--- src/rtl/rom_streamer.sv ---
// rom_streamer: burst sequencer in front of a one-cycle-latency synchronous ROM.
// It accepts (base address, length) commands, issues one ROM address per cycle
// and returns the words on a valid/ready stream through a 2-entry output FIFO.
// Issue is credit-limited so that in-flight words plus buffered words never
// exceed the FIFO depth, which keeps backpressure from losing any word.
// Optional feature macro: ROM_STREAMER_CHECKSUM_EN. When it is defined, a
// running modulo-2^DATA_WIDTH sum of popped words is kept on checksum.
module rom_streamer #(
  parameter int ADDR_WIDTH = 8,
  parameter int DATA_WIDTH = 8,
  parameter int LEN_WIDTH  = 9
) (
  input  logic                  clk,
  input  logic                  rst,
  input  logic                  cmd_valid,
  output logic                  cmd_ready,
  input  logic [ADDR_WIDTH-1:0] cmd_addr,
  input  logic [LEN_WIDTH-1:0]  cmd_len,
  output logic [ADDR_WIDTH-1:0] rom_addr,
  input  logic [DATA_WIDTH-1:0] rom_data,
  output logic                  out_valid,
  input  logic                  out_ready,
  output logic [DATA_WIDTH-1:0] out_data,
  output logic                  out_last,
  output logic                  busy,
  output logic                  done,
  output logic [DATA_WIDTH-1:0] checksum
);

  typedef enum logic [1:0] {IDLE, RUN, DRAIN} state_t;

  state_t                state_reg, state_next;
  logic [ADDR_WIDTH-1:0] next_addr_reg, next_addr_next;
  logic [LEN_WIDTH-1:0]  remaining_reg, remaining_next;
  logic [ADDR_WIDTH-1:0] rom_addr_reg;
  logic                  inflight_reg;
  logic                  inflight_last_reg;
  logic                  cmd_ready_reg;
  logic                  busy_reg;
  logic                  done_reg, done_next;

  // Output FIFO bookkeeping
  logic [1:0]            count_reg, count_next;
  logic                  wr_ptr_reg, rd_ptr_reg;
  logic [DATA_WIDTH-1:0] entry_data [2];
  logic                  entry_last [2];

  logic                  accept;
  logic                  issue;
  logic                  push;
  logic                  pop;
  logic [2:0]            credit_used;

  assign accept      = cmd_valid && cmd_ready_reg;
  assign push        = inflight_reg;
  assign out_valid   = (count_reg != 2'd0);
  assign pop         = out_valid && out_ready;
  // Slots already claimed in the FIFO once this cycle's pop is accounted for.
  assign credit_used = {1'b0, count_reg} + {2'b00, inflight_reg} - {2'b00, pop};
  assign count_next  = count_reg + {1'b0, push} - {1'b0, pop};

  // The address port shows the new address in the issue cycle and holds it after.
  assign rom_addr  = issue ? next_addr_reg : rom_addr_reg;
  assign out_data  = entry_data[rd_ptr_reg];
  assign out_last  = entry_last[rd_ptr_reg];
  assign cmd_ready = cmd_ready_reg;
  assign busy      = busy_reg;
  assign done      = done_reg;

  // Next-state, issue decision and done pulse generation.
  always_comb begin
    state_next     = state_reg;
    next_addr_next = next_addr_reg;
    remaining_next = remaining_reg;
    issue          = 1'b0;
    done_next      = 1'b0;
    case (state_reg)
      IDLE: begin
        if (accept) begin
          next_addr_next = cmd_addr;
          remaining_next = cmd_len;
          if (cmd_len == '0) begin
            done_next = 1'b1;
          end else begin
            state_next = RUN;
          end
        end
      end
      RUN: begin
        if ((remaining_reg != '0) && (credit_used < 3'd2)) begin
          issue          = 1'b1;
          next_addr_next = next_addr_reg + 1'b1;
          remaining_next = remaining_reg - 1'b1;
          if (remaining_reg == LEN_WIDTH'(1)) begin
            state_next = DRAIN;
          end
        end
      end
      DRAIN: begin
        // Leave as soon as the final word is popped so the next command can be
        // accepted in the done cycle.
        if (count_next == 2'd0) begin
          state_next = IDLE;
          done_next  = 1'b1;
        end
      end
      default: state_next = IDLE;
    endcase
  end

  // Control state registers.
  always_ff @(posedge clk) begin
    if (rst) begin
      state_reg         <= IDLE;
      next_addr_reg     <= '0;
      remaining_reg     <= '0;
      rom_addr_reg      <= '0;
      inflight_reg      <= 1'b0;
      inflight_last_reg <= 1'b0;
      cmd_ready_reg     <= 1'b0;
      busy_reg          <= 1'b0;
      done_reg          <= 1'b0;
    end else begin
      state_reg         <= state_next;
      next_addr_reg     <= next_addr_next;
      remaining_reg     <= remaining_next;
      if (issue) begin
        rom_addr_reg <= next_addr_reg;
      end
      inflight_reg      <= issue;
      inflight_last_reg <= issue && (remaining_reg == LEN_WIDTH'(1));
      cmd_ready_reg     <= (state_next == IDLE);
      busy_reg          <= (state_next != IDLE);
      done_reg          <= done_next;
    end
  end

  // FIFO pointers and occupancy.
  always_ff @(posedge clk) begin
    if (rst) begin
      count_reg  <= 2'd0;
      wr_ptr_reg <= 1'b0;
      rd_ptr_reg <= 1'b0;
    end else begin
      count_reg <= count_next;
      if (push) begin
        wr_ptr_reg <= ~wr_ptr_reg;
      end
      if (pop) begin
        rd_ptr_reg <= ~rd_ptr_reg;
      end
    end
  end

  // One storage slot per FIFO entry, written with the ROM word one cycle after issue.
  generate
    for (genvar gi = 0; gi < 2; gi++) begin : g_entry
      logic [DATA_WIDTH-1:0] data_reg;
      logic                  last_reg;

      // Capture the in-flight ROM word into this slot when it is the write target.
      always_ff @(posedge clk) begin
        if (rst) begin
          data_reg <= '0;
          last_reg <= 1'b0;
        end else if (push && (wr_ptr_reg == 1'(gi))) begin
          data_reg <= rom_data;
          last_reg <= inflight_last_reg;
        end
      end

      assign entry_data[gi] = data_reg;
      assign entry_last[gi] = last_reg;
    end
  endgenerate

`ifdef ROM_STREAMER_CHECKSUM_EN
  logic [DATA_WIDTH-1:0] checksum_reg;

  // Sum of popped words, restarted by each accepted command.
  always_ff @(posedge clk) begin
    if (rst) begin
      checksum_reg <= '0;
    end else if (accept) begin
      checksum_reg <= '0;
    end else if (pop) begin
      checksum_reg <= checksum_reg + out_data;
    end
  end

  assign checksum = checksum_reg;
`else
  assign checksum = '0;
`endif

endmodule

--- config.mk ---
export PLATFORM = ihp-sg13g2
export DESIGN_NAME = rom_streamer
export DESIGN_NICKNAME = d
export VERILOG_FILES = /design/src/rtl/rom_streamer.sv
export SDC_FILE = /design/constraint.sdc
export NUM_CORES = 1
export LEC_CHECK = 0
export BUFFER_PORTS_ARGS = -buffer_cell sg13g2_buf_2
export CAP_MARGIN = 20
export CELL_PAD_IN_SITES_DETAIL_PLACEMENT = 0
export CELL_PAD_IN_SITES_GLOBAL_PLACEMENT = 2
export CORE_UTILIZATION = 36
export DETAILED_ROUTE_END_ITERATION = 10
export GPL_TIMING_DRIVEN = 0
export HOLD_SLACK_MARGIN = 0.03
export PLACE_DENSITY_LB_ADDON = 0.2
export REMOVE_ABC_BUFFERS = 1
export SLEW_MARGIN = 10
export SYNTH_ARGS = -nofsm -noshare
export SYNTH_HDL_FRONTEND = slang
export SYNTH_SLANG_ARGS = --single-unit
--- constraint.sdc ---
create_clock -name clk -period 1.3 [get_ports clk]
set_clock_uncertainty 0.05 [all_clocks]
set_input_delay 0.195 -clock clk [delete_from_list [all_inputs] [get_ports clk]]
set_output_delay 0.195 -clock clk [all_outputs]
set_load 0.02 [all_outputs]
--- ihp-sg13g2_excerpts/config.mk ---
# Excerpt of ihp-sg13g2/config.mk
# A value set with ?= is a default, which the design's own settings replace.
export DONT_USE_CELLS += \
sg13g2_lgcp_1 \
sg13g2_sighold \
sg13g2_slgcp_1 \
sg13g2_dfrbp_2
export CORE_MARGIN ?= 17.5
export PLACE_DENSITY ?= 0.65
export MIN_ROUTING_LAYER    ?= Metal2
export MAX_ROUTING_LAYER    ?= Metal5
--- ihp-sg13g2_excerpts/tech.lef ---
# Excerpt of ihp-sg13g2/lef/sg13g2_tech.lef
LAYER Metal2
  TYPE ROUTING ;
  DIRECTION VERTICAL ;
  PITCH 0.48 ;
  WIDTH 0.20 ;
END Metal2
LAYER Metal3
  TYPE ROUTING ;
  DIRECTION HORIZONTAL ;
  PITCH 0.42 ;
  WIDTH 0.20 ;
END Metal3
LAYER Metal4
  TYPE ROUTING ;
  DIRECTION VERTICAL ;
  PITCH 0.48 ;
  WIDTH 0.20 ;
END Metal4
LAYER Metal5
  TYPE ROUTING ;
  DIRECTION HORIZONTAL ;
  PITCH 0.42 ;
  WIDTH 0.20 ;
END Metal5
# Excerpt of ihp-sg13g2/lef/sg13g2_stdcell.lef
SITE CoreSite
  CLASS CORE ;
  SIZE 0.48 BY 3.78 ;
END CoreSite
--- ihp-sg13g2_excerpts/setRC.tcl ---
# Excerpt of ihp-sg13g2/setRC.tcl
# Resistance in kohm and capacitance in pF, per um of wire. Final timing uses extracted values instead.
set_layer_rc -layer Metal2 -resistance 2.53519E-03 -capacitance 1.69121E-04
set_layer_rc -layer Metal3 -resistance 1.54329E-03 -capacitance 1.82832E-04
set_layer_rc -layer Metal4 -resistance 6.31424E-04 -capacitance 1.66454E-04
set_layer_rc -layer Metal5 -resistance 6.84051E-04 -capacitance 8.57431E-05
set_wire_rc -signal -resistance 2.07259E-03 -capacitance 1.73072E-04
set_wire_rc -clock -resistance 2.48603E-03 -capacitance 1.44812E-04
--- ihp-sg13g2_excerpts/cells.lib ---
/* Parts of the Liberty data used for synthesis and timing (excerpt, values as in the source).
   Cells: for some kinds of gate, the type with the most total area after synthesis of run 1. It
   also covers part of the worst setup path after layout of run 1. Delay tables are given for some
   arcs of that path, cut to the rows and columns near its slews and loads. Where several tables fit
   an arc's edges, the slowest sets its delay; tables that set no delay on this path are left out.
   The other tables are samples, cut to their first index points. Other cells, attributes and tables
   are omitted. */
/* ihp-sg13g2/lib/sg13g2_stdcell_typ_1p20V_25C.lib */
library (sg13g2_stdcell_typ_1p20V_25C) {
  delay_model : table_lookup;
  capacitive_load_unit (1,pf);
  leakage_power_unit : "1pW";
  time_unit : "1ns";
  voltage_unit : "1V";
  input_threshold_pct_fall : 50;
  input_threshold_pct_rise : 50;
  nom_temperature : 25;
  nom_voltage : 1.2;
  output_threshold_pct_fall : 50;
  output_threshold_pct_rise : 50;
  slew_lower_threshold_pct_fall : 20;
  slew_lower_threshold_pct_rise : 20;
  slew_upper_threshold_pct_fall : 80;
  slew_upper_threshold_pct_rise : 80;
  operating_conditions (sg13g2_stdcell_typ_1p20V_25C) {
    process : 1;
    temperature : 25;
    voltage : 1.2;
  }
  lu_table_template (TIMING_DELAY_7x7ds1) {
    variable_1 : input_net_transition;
    variable_2 : total_output_net_capacitance;
  }
  power_lut_template (passive_POWER_7x1ds1) {
    variable_1 : input_transition_time;
  }
  cell (sg13g2_a21oi_1) {
    area : 9.072;
    cell_leakage_power : 114.477;
    pin (Y) {
      direction : "output";
      function : "!((A1*A2)+B1)";
    }
    pin (A1) {
      direction : "input";
      capacitance : 0.00301392;
    }
    pin (A2) {
      direction : "input";
      capacitance : 0.00304949;
    }
    pin (B1) {
      direction : "input";
      capacitance : 0.00287829;
    }
  }
  cell (sg13g2_buf_8) {
    area : 23.5872;
    pin (X) {
      direction : "output";
      function : "A";
      timing () {
        related_pin : "A";
        timing_sense : positive_unate;
        timing_type : combinational;
        cell_rise (TIMING_DELAY_7x7ds1) {
          index_1 ("0.0186, 0.0966");
          index_2 ("0.001, 0.1872");
          values ( \
            "0.0558704, 0.128711", \
            "0.0936785, 0.167695" \
          );
        }
        cell_fall (TIMING_DELAY_7x7ds1) {
          index_1 ("0.0186, 0.0966");
          index_2 ("0.001, 0.1872, 0.312");
          values ( \
            "0.0630408, 0.128584, 0.164302", \
            "0.100198, 0.166951, 0.202729" \
          );
        }
      }
    }
    pin (A) {
      direction : "input";
      capacitance : 0.00856578;
    }
  }
  cell (sg13g2_dfrbpq_1) {
    area : 48.9888;
    cell_leakage_power : 510.516;
    pin (Q) {
      direction : "output";
      function : "IQ";
    }
    pin (CLK) {
      direction : "input";
      capacitance : 0.00276968;
      internal_power () {
        rise_power (passive_POWER_7x1ds1) {
          index_1 ("0.0186, 0.0966");
          values ( \
            "0.0110468, 0.0106605" \
          );
        }
      }
    }
    pin (D) {
      direction : "input";
      capacitance : 0.00141962;
    }
    pin (RESET_B) {
      direction : "input";
      capacitance : 0.00508666;
    }
    ff (IQ,IQN) {
      clear : "RESET_B'";
      clocked_on : "CLK";
      next_state : "D";
    }
  }
  cell (sg13g2_dfrbpq_2) {
    area : 50.8032;
    pin (Q) {
      direction : "output";
      function : "IQ";
      timing () {
        related_pin : "CLK";
        timing_sense : non_unate;
        timing_type : rising_edge;
        cell_fall (TIMING_DELAY_7x7ds1) {
          index_1 ("0.0186, 0.0966");
          index_2 ("0.001, 0.0468");
          values ( \
            "0.166796, 0.229169", \
            "0.204373, 0.266674" \
          );
        }
      }
    }
    pin (CLK) {
      direction : "input";
      capacitance : 0.00277906;
    }
    pin (D) {
      direction : "input";
      capacitance : 0.00142328;
    }
    pin (RESET_B) {
      direction : "input";
      capacitance : 0.00513072;
    }
    ff (IQ,IQN) {
      clear : "RESET_B'";
      clocked_on : "CLK";
      next_state : "D";
    }
  }
  cell (sg13g2_mux2_1) {
    area : 18.144;
    cell_leakage_power : 246.339;
    pin (X) {
      direction : "output";
      function : "(!S*A0)+(S*A1)";
    }
    pin (A0) {
      direction : "input";
      capacitance : 0.00278055;
    }
    pin (A1) {
      direction : "input";
      capacitance : 0.00288461;
    }
    pin (S) {
      direction : "input";
      capacitance : 0.00505031;
    }
  }
  cell (sg13g2_mux2_2) {
    area : 19.9584;
    pin (X) {
      direction : "output";
      function : "(!S*A0)+(S*A1)";
      timing () {
        related_pin : "S";
        timing_sense : negative_unate;
        timing_type : combinational;
        when : "(A0 * !A1)";
        cell_fall (TIMING_DELAY_7x7ds1) {
          index_1 ("0.0186, 0.0966");
          index_2 ("0.001, 0.0468");
          values ( \
            "0.15996, 0.238554", \
            "0.193317, 0.272163" \
          );
        }
      }
    }
    pin (A0) {
      direction : "input";
      capacitance : 0.00277208;
    }
    pin (A1) {
      direction : "input";
      capacitance : 0.00287527;
    }
    pin (S) {
      direction : "input";
      capacitance : 0.00504218;
    }
  }
  cell (sg13g2_nand2_1) {
    area : 7.2576;
    cell_leakage_power : 81.2456;
    pin (Y) {
      direction : "output";
      function : "!(A*B)";
    }
    pin (A) {
      direction : "input";
      capacitance : 0.00288593;
    }
    pin (B) {
      direction : "input";
      capacitance : 0.00297812;
    }
  }
  cell (sg13g2_nand3_1) {
    area : 9.072;
    pin (Y) {
      direction : "output";
      function : "!(A*B*C)";
      timing () {
        related_pin : "A";
        timing_sense : negative_unate;
        timing_type : combinational;
        cell_rise (TIMING_DELAY_7x7ds1) {
          index_1 ("0.0186, 0.0966");
          index_2 ("0.001, 0.0234, 0.039");
          values ( \
            "0.0256186, 0.0893872, 0.132626", \
            "0.0492942, 0.132368, 0.176997" \
          );
        }
      }
    }
    pin (A) {
      direction : "input";
      capacitance : 0.00287977;
    }
    pin (B) {
      direction : "input";
      capacitance : 0.00300949;
    }
    pin (C) {
      direction : "input";
      capacitance : 0.00297917;
    }
  }
  cell (sg13g2_nor4_2) {
    area : 21.7728;
    pin (Y) {
      direction : "output";
      function : "!(A+B+C+D)";
      timing () {
        related_pin : "A";
        timing_sense : negative_unate;
        timing_type : combinational;
        cell_rise (TIMING_DELAY_7x7ds1) {
          index_1 ("0.0186, 0.0966");
          index_2 ("0.001, 0.0468");
          values ( \
            "0.111204, 0.386114", \
            "0.13666, 0.41212" \
          );
        }
      }
    }
    pin (A) {
      direction : "input";
      capacitance : 0.00575888;
    }
    pin (B) {
      direction : "input";
      capacitance : 0.00571716;
    }
    pin (C) {
      direction : "input";
      capacitance : 0.00567206;
    }
    pin (D) {
      direction : "input";
      capacitance : 0.00553397;
    }
  }
  cell (sg13g2_o21ai_1) {
    area : 9.072;
    cell_leakage_power : 126.64;
    pin (Y) {
      direction : "output";
      function : "!((A1+A2)*B1)";
    }
    pin (A1) {
      direction : "input";
      capacitance : 0.00337155;
    }
    pin (A2) {
      direction : "input";
      capacitance : 0.0033406;
    }
    pin (B1) {
      direction : "input";
      capacitance : 0.00320963;
    }
  }
}
Word-level counts from Yosys, hierarchy flattened
Index checks and enable logic that the tools add are counted.
{ "classes": {"reduce_logical": 15, "magnitude_cmp": 2, "n_addsub": 6, "n_mux": 25, "bitwise_logic": 3, "n_eq_ne": 5} }
{ "op_table": {"columns": ["cell", "count"], "rows": [
  ["two-way mux 8 bit", 6],
  ["two-way mux 9 bit", 2],
  ["case mux 9 bit (2 select lines)", 1],
  ["case mux 8 bit (2 select lines)", 1],
  ["two-way mux 2 bit", 5],
  ["== test 9 x 1 -> 1 bit (second input constant)", 1],
  ["zero test 9 bit", 1],
  ["nonzero test 9 bit", 1],
  ["subtractor 9 x 1 -> 9 bit (second input constant)", 1],
  ["adder 8 x 1 -> 8 bit (second input constant)", 1],
  ["two-way mux 1 bit", 8],
  ["logical AND 1 bit", 6],
  ["zero test 2 bit", 3],
  ["case mux 2 bit (3 select lines)", 1],
  ["nonzero test 2 bit", 3],
  ["!= test 2 bit (second input constant)", 2],
  ["adder 2 x 1 -> 3 bit", 1],
  ["less-than comparator 3 x 2 -> 1 bit (second input constant)", 1],
  ["AND reduction 3 bit", 1],
  ["subtractor 3 x 1 -> 3 bit", 1],
  ["adder 2 x 1 -> 2 bit", 1],
  ["== test 2 x 1 -> 1 bit (second input constant)", 1],
  ["== test 2 bit (second input constant)", 1],
  [">= comparator 2 bit (second input constant)", 1],
  ["other kinds (4)", 5]
]} }
{ "totals": {"wordCells": 72, "input_bits": 29, "ff_bits": 54, "output_inout_bits": 29} }

Logic depth before layout (Yosys ltp)
Gate-level depths: netlist of run 1.
{ "logic_depth": {"word_depth": 8, "mapped_depth": 10, "depth_no_buf": 6} }

Least setup slack after synthesis of run 1
OpenSTA, ideal clock, no wires.
{ "synth_path": {"path_kind": "register to register", "from": "register state_reg[1]", "to": "register rom_addr_reg[0]", "path_buffers": 3, "t_required_ps": 1126, "setup_ps": 124, "path_slack_ps": 29, "arrival_time_ps": 1097, "period_less_slack_ps": 1271, "path_stages_with_launch": 9, "path_cell_list": "dfrbpq_1 > nand2b_1 > buf_2 > a21oi_2 > nand3_1 > buf_4 > buf_2 > o21ai_1 > nor2b_1"} }
{ "synth_between": {"elab_chain_len": 3} }
{ "synth_rtl": {"columns": ["item", "line", "text"], "rows": [
  ["start: declaration", "32", "state_t state_reg, state_next;"],
  ["start signal: assignment", "124", "state_reg <= state_next;"],
  ["== test 2 x 1 -> 1 bit", "77", "case (state_reg)"],
  ["two-way mux 1 bit", "77", null],
  ["two-way mux 8 bit", null, null],
  ["net rom_addr[0]", "19", "output logic [ADDR_WIDTH-1:0] rom_addr,"],
  ["end signal: assignment", "128", "rom_addr_reg <= next_addr_reg;"],
  ["end: declaration", "35", "logic [ADDR_WIDTH-1:0] rom_addr_reg;"]
]} }
The timed path passes the listed nets, and every way through them passes these cells.
A chain may end at the register's enable or synchronous reset.

Worst setup path after layout of run 1
{ "layout_path": {"from": "register remaining_reg[8]", "to": "output port rom_addr[2]"} }
{ "layout_between": {"elab_chain_len": 5} }
{ "layout_rtl": {"columns": ["item", "line", "text"], "rows": [
  ["start: declaration", "34", "logic [LEN_WIDTH-1:0] remaining_reg, remaining_next;"],
  ["start signal: assignment", "126", "remaining_reg <= remaining_next;"],
  ["nonzero test 9 bit", "90", "if ((remaining_reg != '0) && (credit_used < 3'd2)) begin"],
  ["logical AND 1 bit", "90", null],
  ["two-way mux 1 bit", "90", null],
  ["two-way mux 1 bit", "77", null],
  ["two-way mux 8 bit", null, null],
  ["end: declaration", "19", null]
]} }
No other way between the ends.

Cells and area after synthesis of run 1, for the excerpt's cell types
{ "synth_cells_by_type": {"columns": ["cell", "count", "area_um2"], "rows": [
  ["dfrbpq_1", 54, 2645.4],
  ["a21oi_1", 44, 399.2],
  ["nand2_1", 52, 377.4],
  ["mux2_1", 14, 254.0],
  ["o21ai_1", 23, 208.7],
  ["nand3_1", 10, 90.7],
  ["buf_8", 1, 23.6],
  ["nor4_2", 1, 21.8],
  ["other types (25)", 137, 1258.8],
  ["all cells", 336, 5279.5]
]} }

Cell delays on the worst setup path of the routed design of run 1
Loads are pin plus wire capacitance. Wire resistance can move a delay away from a plain table lookup.
{ "layout_path_start": {"path_kind": "register to output", "launch_clock_arrival_ns": 0.2346} }
{ "layout_path_arcs": {"columns": ["cell", "arc", "edge_in_out", "wire_delay_in_ns", "input_transition_ns", "load_cap_pF", "arc_delay_ns", "t_out_ns"], "rows": [
  ["dfrbpq_2", "CLK to Q", "rise to fall", 0.0000, 0.0545, 0.0180, 0.2071, 0.4417],
  ["nor4_2", "A to Y", "fall to rise", 0.0002, 0.0403, 0.0089, 0.1657, 0.6076],
  ["nand3_1", "A to Y", "rise to fall", 0.0001, 0.1348, 0.0063, 0.1145, 0.7222],
  ["nand3_1", "A to Y", "fall to rise", 0.0001, 0.0906, 0.0053, 0.0630, 0.7853],
  ["buf_2", "A to X", "rise to rise", 0.0001, 0.0486, 0.0266, 0.1098, 0.8951],
  ["buf_8", "A to X", "rise to rise", 0.0004, 0.0642, 0.0494, 0.0968, 0.9923],
  ["mux2_2", "S to X", "rise to fall", 0.0001, 0.0381, 0.0154, 0.1930, 1.1854],
  ["buf_8", "A to X", "fall to fall", 0.0003, 0.0536, 0.0232, 0.0875, 1.2732]
]} }
{ "layout_capture": {"arrival_time_ns": 1.2736, "t_required_ns": 1.0550, "path_slack_ns": -0.2186} }

==> reports/metrics.csv, run 1 <==
metric;value;unit
CP arrival;1270;ps
Hold Crit Class;primary input to register;
Inserted Diodes;0;
max-slew violation count;0;
Starting Density;37.4;%
clk slew on worst S/H paths;50;ps
Reg2Reg Capture Point;next_addr_reg[5];
clock sink count;54;
kind of critical path;register to output pin;
gpl congestion;0.481;
failing checks;setup timing;
hold endpoint;g_entry[1].data_reg[1];
initial antenna violation count;0;
max_slew headroom;90.0;%
cells after synthesis;336;
Clock Latency Late Sink;240;ps
register bit total from synthesis;54;
number of fillers in the final layout;908;
Crit. End Element;output pin;
Clk pwr share;17.7;%
DP Wirelength;8060;um
total grt overflow;0;
hold_ws;83.2;ps
synth-to-layout area growth;25.4;%
deepest clock path buffer count;2;
setup TNS;-1700;ps
Pint;0.00285;W
first-pass GRT wire length;16900;um
Synth area leaders;dfrbpq_1, a21oi_1, nand2_1, mux2_1, o21ai_1;
final hold violation count;0;
Worst-Margin Slew;251;ps
Final Cycle Share;117;%
die footprint;0.0244;mm2
post-route ant nets;0;
hold depth;3;
switch share;19.8;%
Power Density;536;mW/mm2
Max FO, Critical Path;8;
pre-CTS WS;-460;ps
PnR Total Power;0.00355;W
worst setup margin;-219;ps
Via density;5.19;
Routed WL;10800;um
fmax;0.659;GHz
Vert. Die Dim;156;um
Hold Startpoint;rom_data[1];
max reg flops;16;
max-fanout violation count;0;
Comb power frac;14.7;%
CP Data Required Time;1050;ps
vias in the first global route;2641;
Synth top area share;50.1;%
cell taking the most area after synthesis;dfrbpq_1;
reg2reg setup slack;-50;ps
share of power burned in registers;67.6;%
# hold bufs at CTS;0;
Detailed Routing Iterations Pass 1;4;
H-tree depth;3;
core area;0.0141;mm2
mean post-synth cell area;15.7;um2
# IOs;58;
sw power;0.000703;W
DRT iter0 DRCs;108;
Total GRT Usage;6.15;%
# DRC;0;
Yosys warning count;1;
Via Count;2494;
R2R Path Start;remaining_reg[8];
Worst setup SP type;register;
buffers added on ports;49;
root buf cell;buf_4;
VDD IR-drop max;9.99;mV
ratio of cells with drive above 1 in the final layout;20.8;%
Seq/Total Area, Yosys;50.1;%
maxcap violations;0;
# setup viols final;12;
unrepaired setup endpoints after global routing;yes;
die width;156;um
total leakage power;486;nW
num rows;31;
status;complete, but fails checks;
Final #Nets;510;
CTS tree;done;
Tap Cells;0;
wire per inst;22.4;um
fin util;46.9;%
TritonCTS Buffers;9;
minimum clock period;1520;ps
reg2reg path depth;9;
Syn Std Cell Area;0.00528;mm2
Unique masters post-synth;33;
largest net degree at the start of global routing;9;
-- logic make-up after synthesis --
group | after synthesis | share of synthesized area, %
flops | 54 | 50.1
other cells | 2 | 0.275
compound gates | 84 | 15.4
xor+xnor | 2 | 0.550
mux | 14 | 4.81
buf+inv | 41 | 6.43
simple gates | 139 | 22.5
-- Yosys cell counts --
cell type / count
dfrbpq_1: 54
nand2_1: 52
a21oi_1: 44
buf_1: 23
o21ai_1: 23
nor2_1: 21
nor2b_1: 15
mux2_1: 14
inv_1: 13
a22oi_1: 10
nand3_1: 10
nand2b_1: 8
or2_1: 8
nor3_1: 7
a21o_1: 4
and2_1: 4
nor4_1: 4
and3_1: 3
a221oi_1: 2
buf_2: 2
nor3_2: 2
xor2_1: 2
a21oi_2: 1
buf_16: 1
buf_4: 1
buf_8: 1
nand4_1: 1
nor2_2: 1
nor4_2: 1
or3_1: 1
or4_1: 1
tiehi: 1
tielo: 1
-- layer usage --
metal   vias up  track usage (%)  routed length [um]
Metal1     1402                -                   -
Metal2     1071             15.0                5890
Metal3       21             10.1                4830
Metal4        0                0                  70
Metal5        -                0                   0
-- metrics by stage --
step	instance area (um2)	instances
after global placement	5890	417
final	6620	481
after global routing	6620	481
after CTS	6420	468
after detailed placement	6080	443
after floorplan	5450	368
-- cell type report --
cell class	count	area, um2	area share [%]
Clock buffer	9	131	1.97
Clock inverter	2	10.9	0.164
Inverter	13	70.8	1.07
Multi-Input combinational cell	239	2350	35.5
Sequential cell	54	2660	40.2
Tie cell	62	450	6.80
Timing Repair Buffer	102	945	14.3
-- worst max-delay path, cell delays in order, from the launching register on --
cell and delay [ps]:
dfrbpq_2 210, nor4_2 170, nand3_1 110, nand3_1 60
buf_2 110, buf_8 100, mux2_2 190, buf_8 90
-- how the worst max path moves through the flow --
stage | from | to | cells after the start
final | remaining_reg[8] | rom_addr[2] | 7
after CTS | state_reg[1] | rom_addr[5] | 8
after floorplan | state_reg[1] | rom_addr_reg[0] | 5
after global placement | state_reg[0] | next_addr_reg[5] | 6
after global routing | remaining_reg[8] | rom_addr[2] | 7
after detailed placement | state_reg[1] | remaining_reg[0] | 10
-- cell usage in the layout (no fill, tap or decap), drive strengths merged --
cell	instances
nand2b	8
nand3	10
tiehi	54
and3	3
o21ai	23
nor4	5
nor2b	15
or4	1
xor2	2
tielo	8
a21o	4
nor2	22
inv	15
or3	1
or2	8
nor3	9
mux2	14
nand4	1
dfrbpq	54
a22oi	10
a21oi	45
a221oi	2
buf	111
nand2	52
and2	4
-- power groups by stage --
stage	registers (W)	clock network, W	logic [W]
final	0.00240	0.000629	0.000521
after CTS	0.00239	0.000667	0.000478
after global routing	0.00240	0.000739	0.000581
after detailed placement	0.00243	0	0.000429
after floorplan	0.00242	0	0.000268
after global placement	0.00243	0	0.000404
-- repair_timing --
action | in CTS | in global routing
pin swaps | 5 | 22
setup buffers | 14 | 19
setup endpoints to repair | 41 | 31
resized for setup | 24 | 27
Power figures use the tool's default switching activity.
==> inputs of run 2 (changes only) <==
--- a/config.mk
+++ b/config.mk
@@ -9,6 +9,7 @@
 export CAP_MARGIN = 20
 export CELL_PAD_IN_SITES_DETAIL_PLACEMENT = 0
 export CELL_PAD_IN_SITES_GLOBAL_PLACEMENT = 2
+export CORE_ASPECT_RATIO = 0.9
 export CORE_UTILIZATION = 36
 export DETAILED_ROUTE_END_ITERATION = 10
 export GPL_TIMING_DRIVEN = 0
==> run 2 against run 1 <==
Compared with the run above:
- the flow still finishes with violations (setup timing)
- critical path depth stayed put
- non-clock buffer count unchanged
- sequential share of layout area fell by 0.67 points
- global-route usage rose by 0.11 points
- via count hardly changed
- utilization decreased by 0.28 points
- register-to-register slack better by 20 ps
- total power grew 0.80%
- largest cell class unchanged
==> reports/metrics.csv, run 2 (synthesis results as in run 1) <==
metric;value;unit;change
status;complete, but fails checks;;unchanged
failing checks;setup timing;;unchanged
# setup viols final;12;;unchanged
Metal4 Routed Length;157;um;was 70 um
DRT iter0 DRCs;109;;was 108
minimum clock period;1540;ps;was 1520 ps
# DRC;0;;unchanged
first-pass GRT wire length;17100;um;was 16900 um
total grt overflow;0;;unchanged
setup TNS;-1880;ps;was -1700 ps
VDD IR-drop max;7.52;mV;was 9.99 mV
Detailed Routing Iterations Pass 1;4;;unchanged
die width;163;um;was 156 um
Worst setup SP type;register;;unchanged
Total GRT Usage;6.26;%;was 6.15%
# hold bufs at CTS;0;;unchanged
Crit. End Element;output pin;;unchanged
commonest non-fill, non-tap cells in the layout;tiehi, buf_2, nand2_1;;was buf_2, tiehi, nand2_1
Metal2 WL;5840;um;was 5890 um
fin util;46.6;%;was 46.9%
ratio of cells with drive above 1 in the final layout;21.2;%;was 20.8%
max reg flops;16;;unchanged
clock sink count;54;;unchanged
Routed WL;10900;um;was 10800 um
CP Cell Sequence;nor2b_2, o21ai_1, nand3_1, buf_8, buf_2, mux2_1, buf_8;;was nor4_2, nand3_1, nand3_1, buf_2, buf_8, mux2_2, buf_8
die footprint;0.0244;mm2;about the same
Via density;5.19;;about the same
fin area;0.00672;mm2;was 0.00662 mm2
hold_ws;86.8;ps;was 83.2 ps
Starting Density;36.6;%;was 37.4%
clk slew on worst S/H paths;50;ps;about the same
Final #Nets;510;;unchanged
wire per inst;22.6;um;was 22.4 um
Crit path buffers/inverters;3;;unchanged
reg2reg setup slack;-30;ps;was -50 ps
post-route ant nets;0;;unchanged
critical path's most frequent cell;buf_8;;
Power Density;532;mW/mm2;was 536 mW/mm2
slowest CP cell;dfrbpq_2;;unchanged
gpl congestion;0.490;;was 0.481
Placed Area;0.00609;mm2;was 0.00608 mm2
vias in the first global route;2700;;was 2641
deepest clock path buffer count;2;;unchanged
Metal3 WL post-DR;4860;um;was 4830 um
kind of critical path;register to output pin;;unchanged
CP arrival;1300;ps;was 1270 ps
CTS tree;done;;unchanged
largest net degree at the start of global routing;9;;unchanged
Vert. Die Dim;150;um;was 156 um
# IOs;58;;unchanged
buffers added on ports;49;;unchanged
Via Count;2496;;was 2494
worst setup margin;-241;ps;was -219 ps
Hold Crit Class;primary input to register;;unchanged
cell family with most CP delay;buffers and inverters;;was simple AND/OR/NAND/NOR gates
Final Cycle Share;119;%;was 117%
Max FO, Critical Path;5;;was 8
maxcap violations;0;;unchanged
Inserted Diodes;0;;unchanged
synth-to-layout area growth;27.3;%;was 25.4%
core area;0.0144;mm2;was 0.0141 mm2
num rows;30;;was 31
H-tree depth;3;;unchanged
TritonCTS Buffers;9;;unchanged
total leakage power;502;nW;was 486 nW
max-slew violation count;0;;unchanged
initial antenna violation count;0;;unchanged
Clock Latency Late Sink;230;ps;was 240 ps
Tap Cells;0;;unchanged
largest stage delay on the critical path;200;ps;was 210 ps
CP Data Required Time;1050;ps;about the same
unrepaired setup endpoints after global routing;yes;;unchanged
max-fanout violation count;0;;unchanged
final hold violation count;0;;unchanged
root buf cell;buf_4;;unchanged
max_slew headroom;88.6;%;was 90.0%
Worst-Margin Slew;286;ps;was 251 ps
fmax;0.649;GHz;was 0.659 GHz
DP Wirelength;8010;um;was 8060 um
==> run 2: cell count changes in the layout (fill, tap and decap cells not counted), moves of 4 or more <==
| cell | change |
|---|---|
| buf_1 | -4 |
| buf_8 | +4 |
| nand2_2 | -4 |
| nand2_1 | +4 |
==> run 2: routing by layer <==
layer	vias to the layer above	part of all wire (%)	GRT usage (%)
Metal1	1402	-	-
Metal2	1068	54	15.4
Metal3	26	45	10.3
Metal4	0	1.4	0
Metal5	-	0	0
==> run 2: tightest hold or removal path: cells and delay by family <==
family	cells	cell delay [ps]
buffers and inverters	1	60
AO/OA/AOI/OAI	1	50
AND/OR/NAND/NOR	1	30
==> run 2: path summary, 6_finish.rpt <==
path                startpoint                endpoint  cells after the start
max               count_reg[0]             rom_addr[7]                      7
min reg2reg  inflight_last_reg     g_entry[1].last_reg                      2
min                rom_data[7]  g_entry[0].data_reg[7]                      3
max reg2reg   remaining_reg[7]        next_addr_reg[5]                      7
==> run 2: what timing repair did <==
action / 4_1_cts / 5_1_grt
endpoints found under the setup margin: 39 / 37
setup buffers: 33 / 15
pin swaps: 11 / 22
cloned: 0 / 0
resized for setup: 34 / 21
==> run 2: final cells by class <==
type | count | area [um2]
Multi-Input combinational cell | 239 | 2360
Clock inverter | 2 | 10.9
Clock buffer | 9 | 131
Tie cell | 62 | 450
Inverter | 13 | 70.8
Sequential cell | 54 | 2660
Timing Repair Buffer | 102 | 1050
Fill cell | 914 | 7700
==> run 2: report_power, final <==
part / internal (W) / switching, W
Clock: 0.000261 / 0.000361
Combinational: 0.000259 / 0.000301
Sequential: 0.00235 / 0.0000456
==> run 2: stage by stage <==
stage	setup WS [ps]	std cells	power, W
finish	-241	481	0.00358
global route	-352	481	0.00374
CTS	-293	482	0.00360
detailed placement	-552	444	0.00286
global placement	-1330	417	0.00284
floorplan	-595	368	0.00269
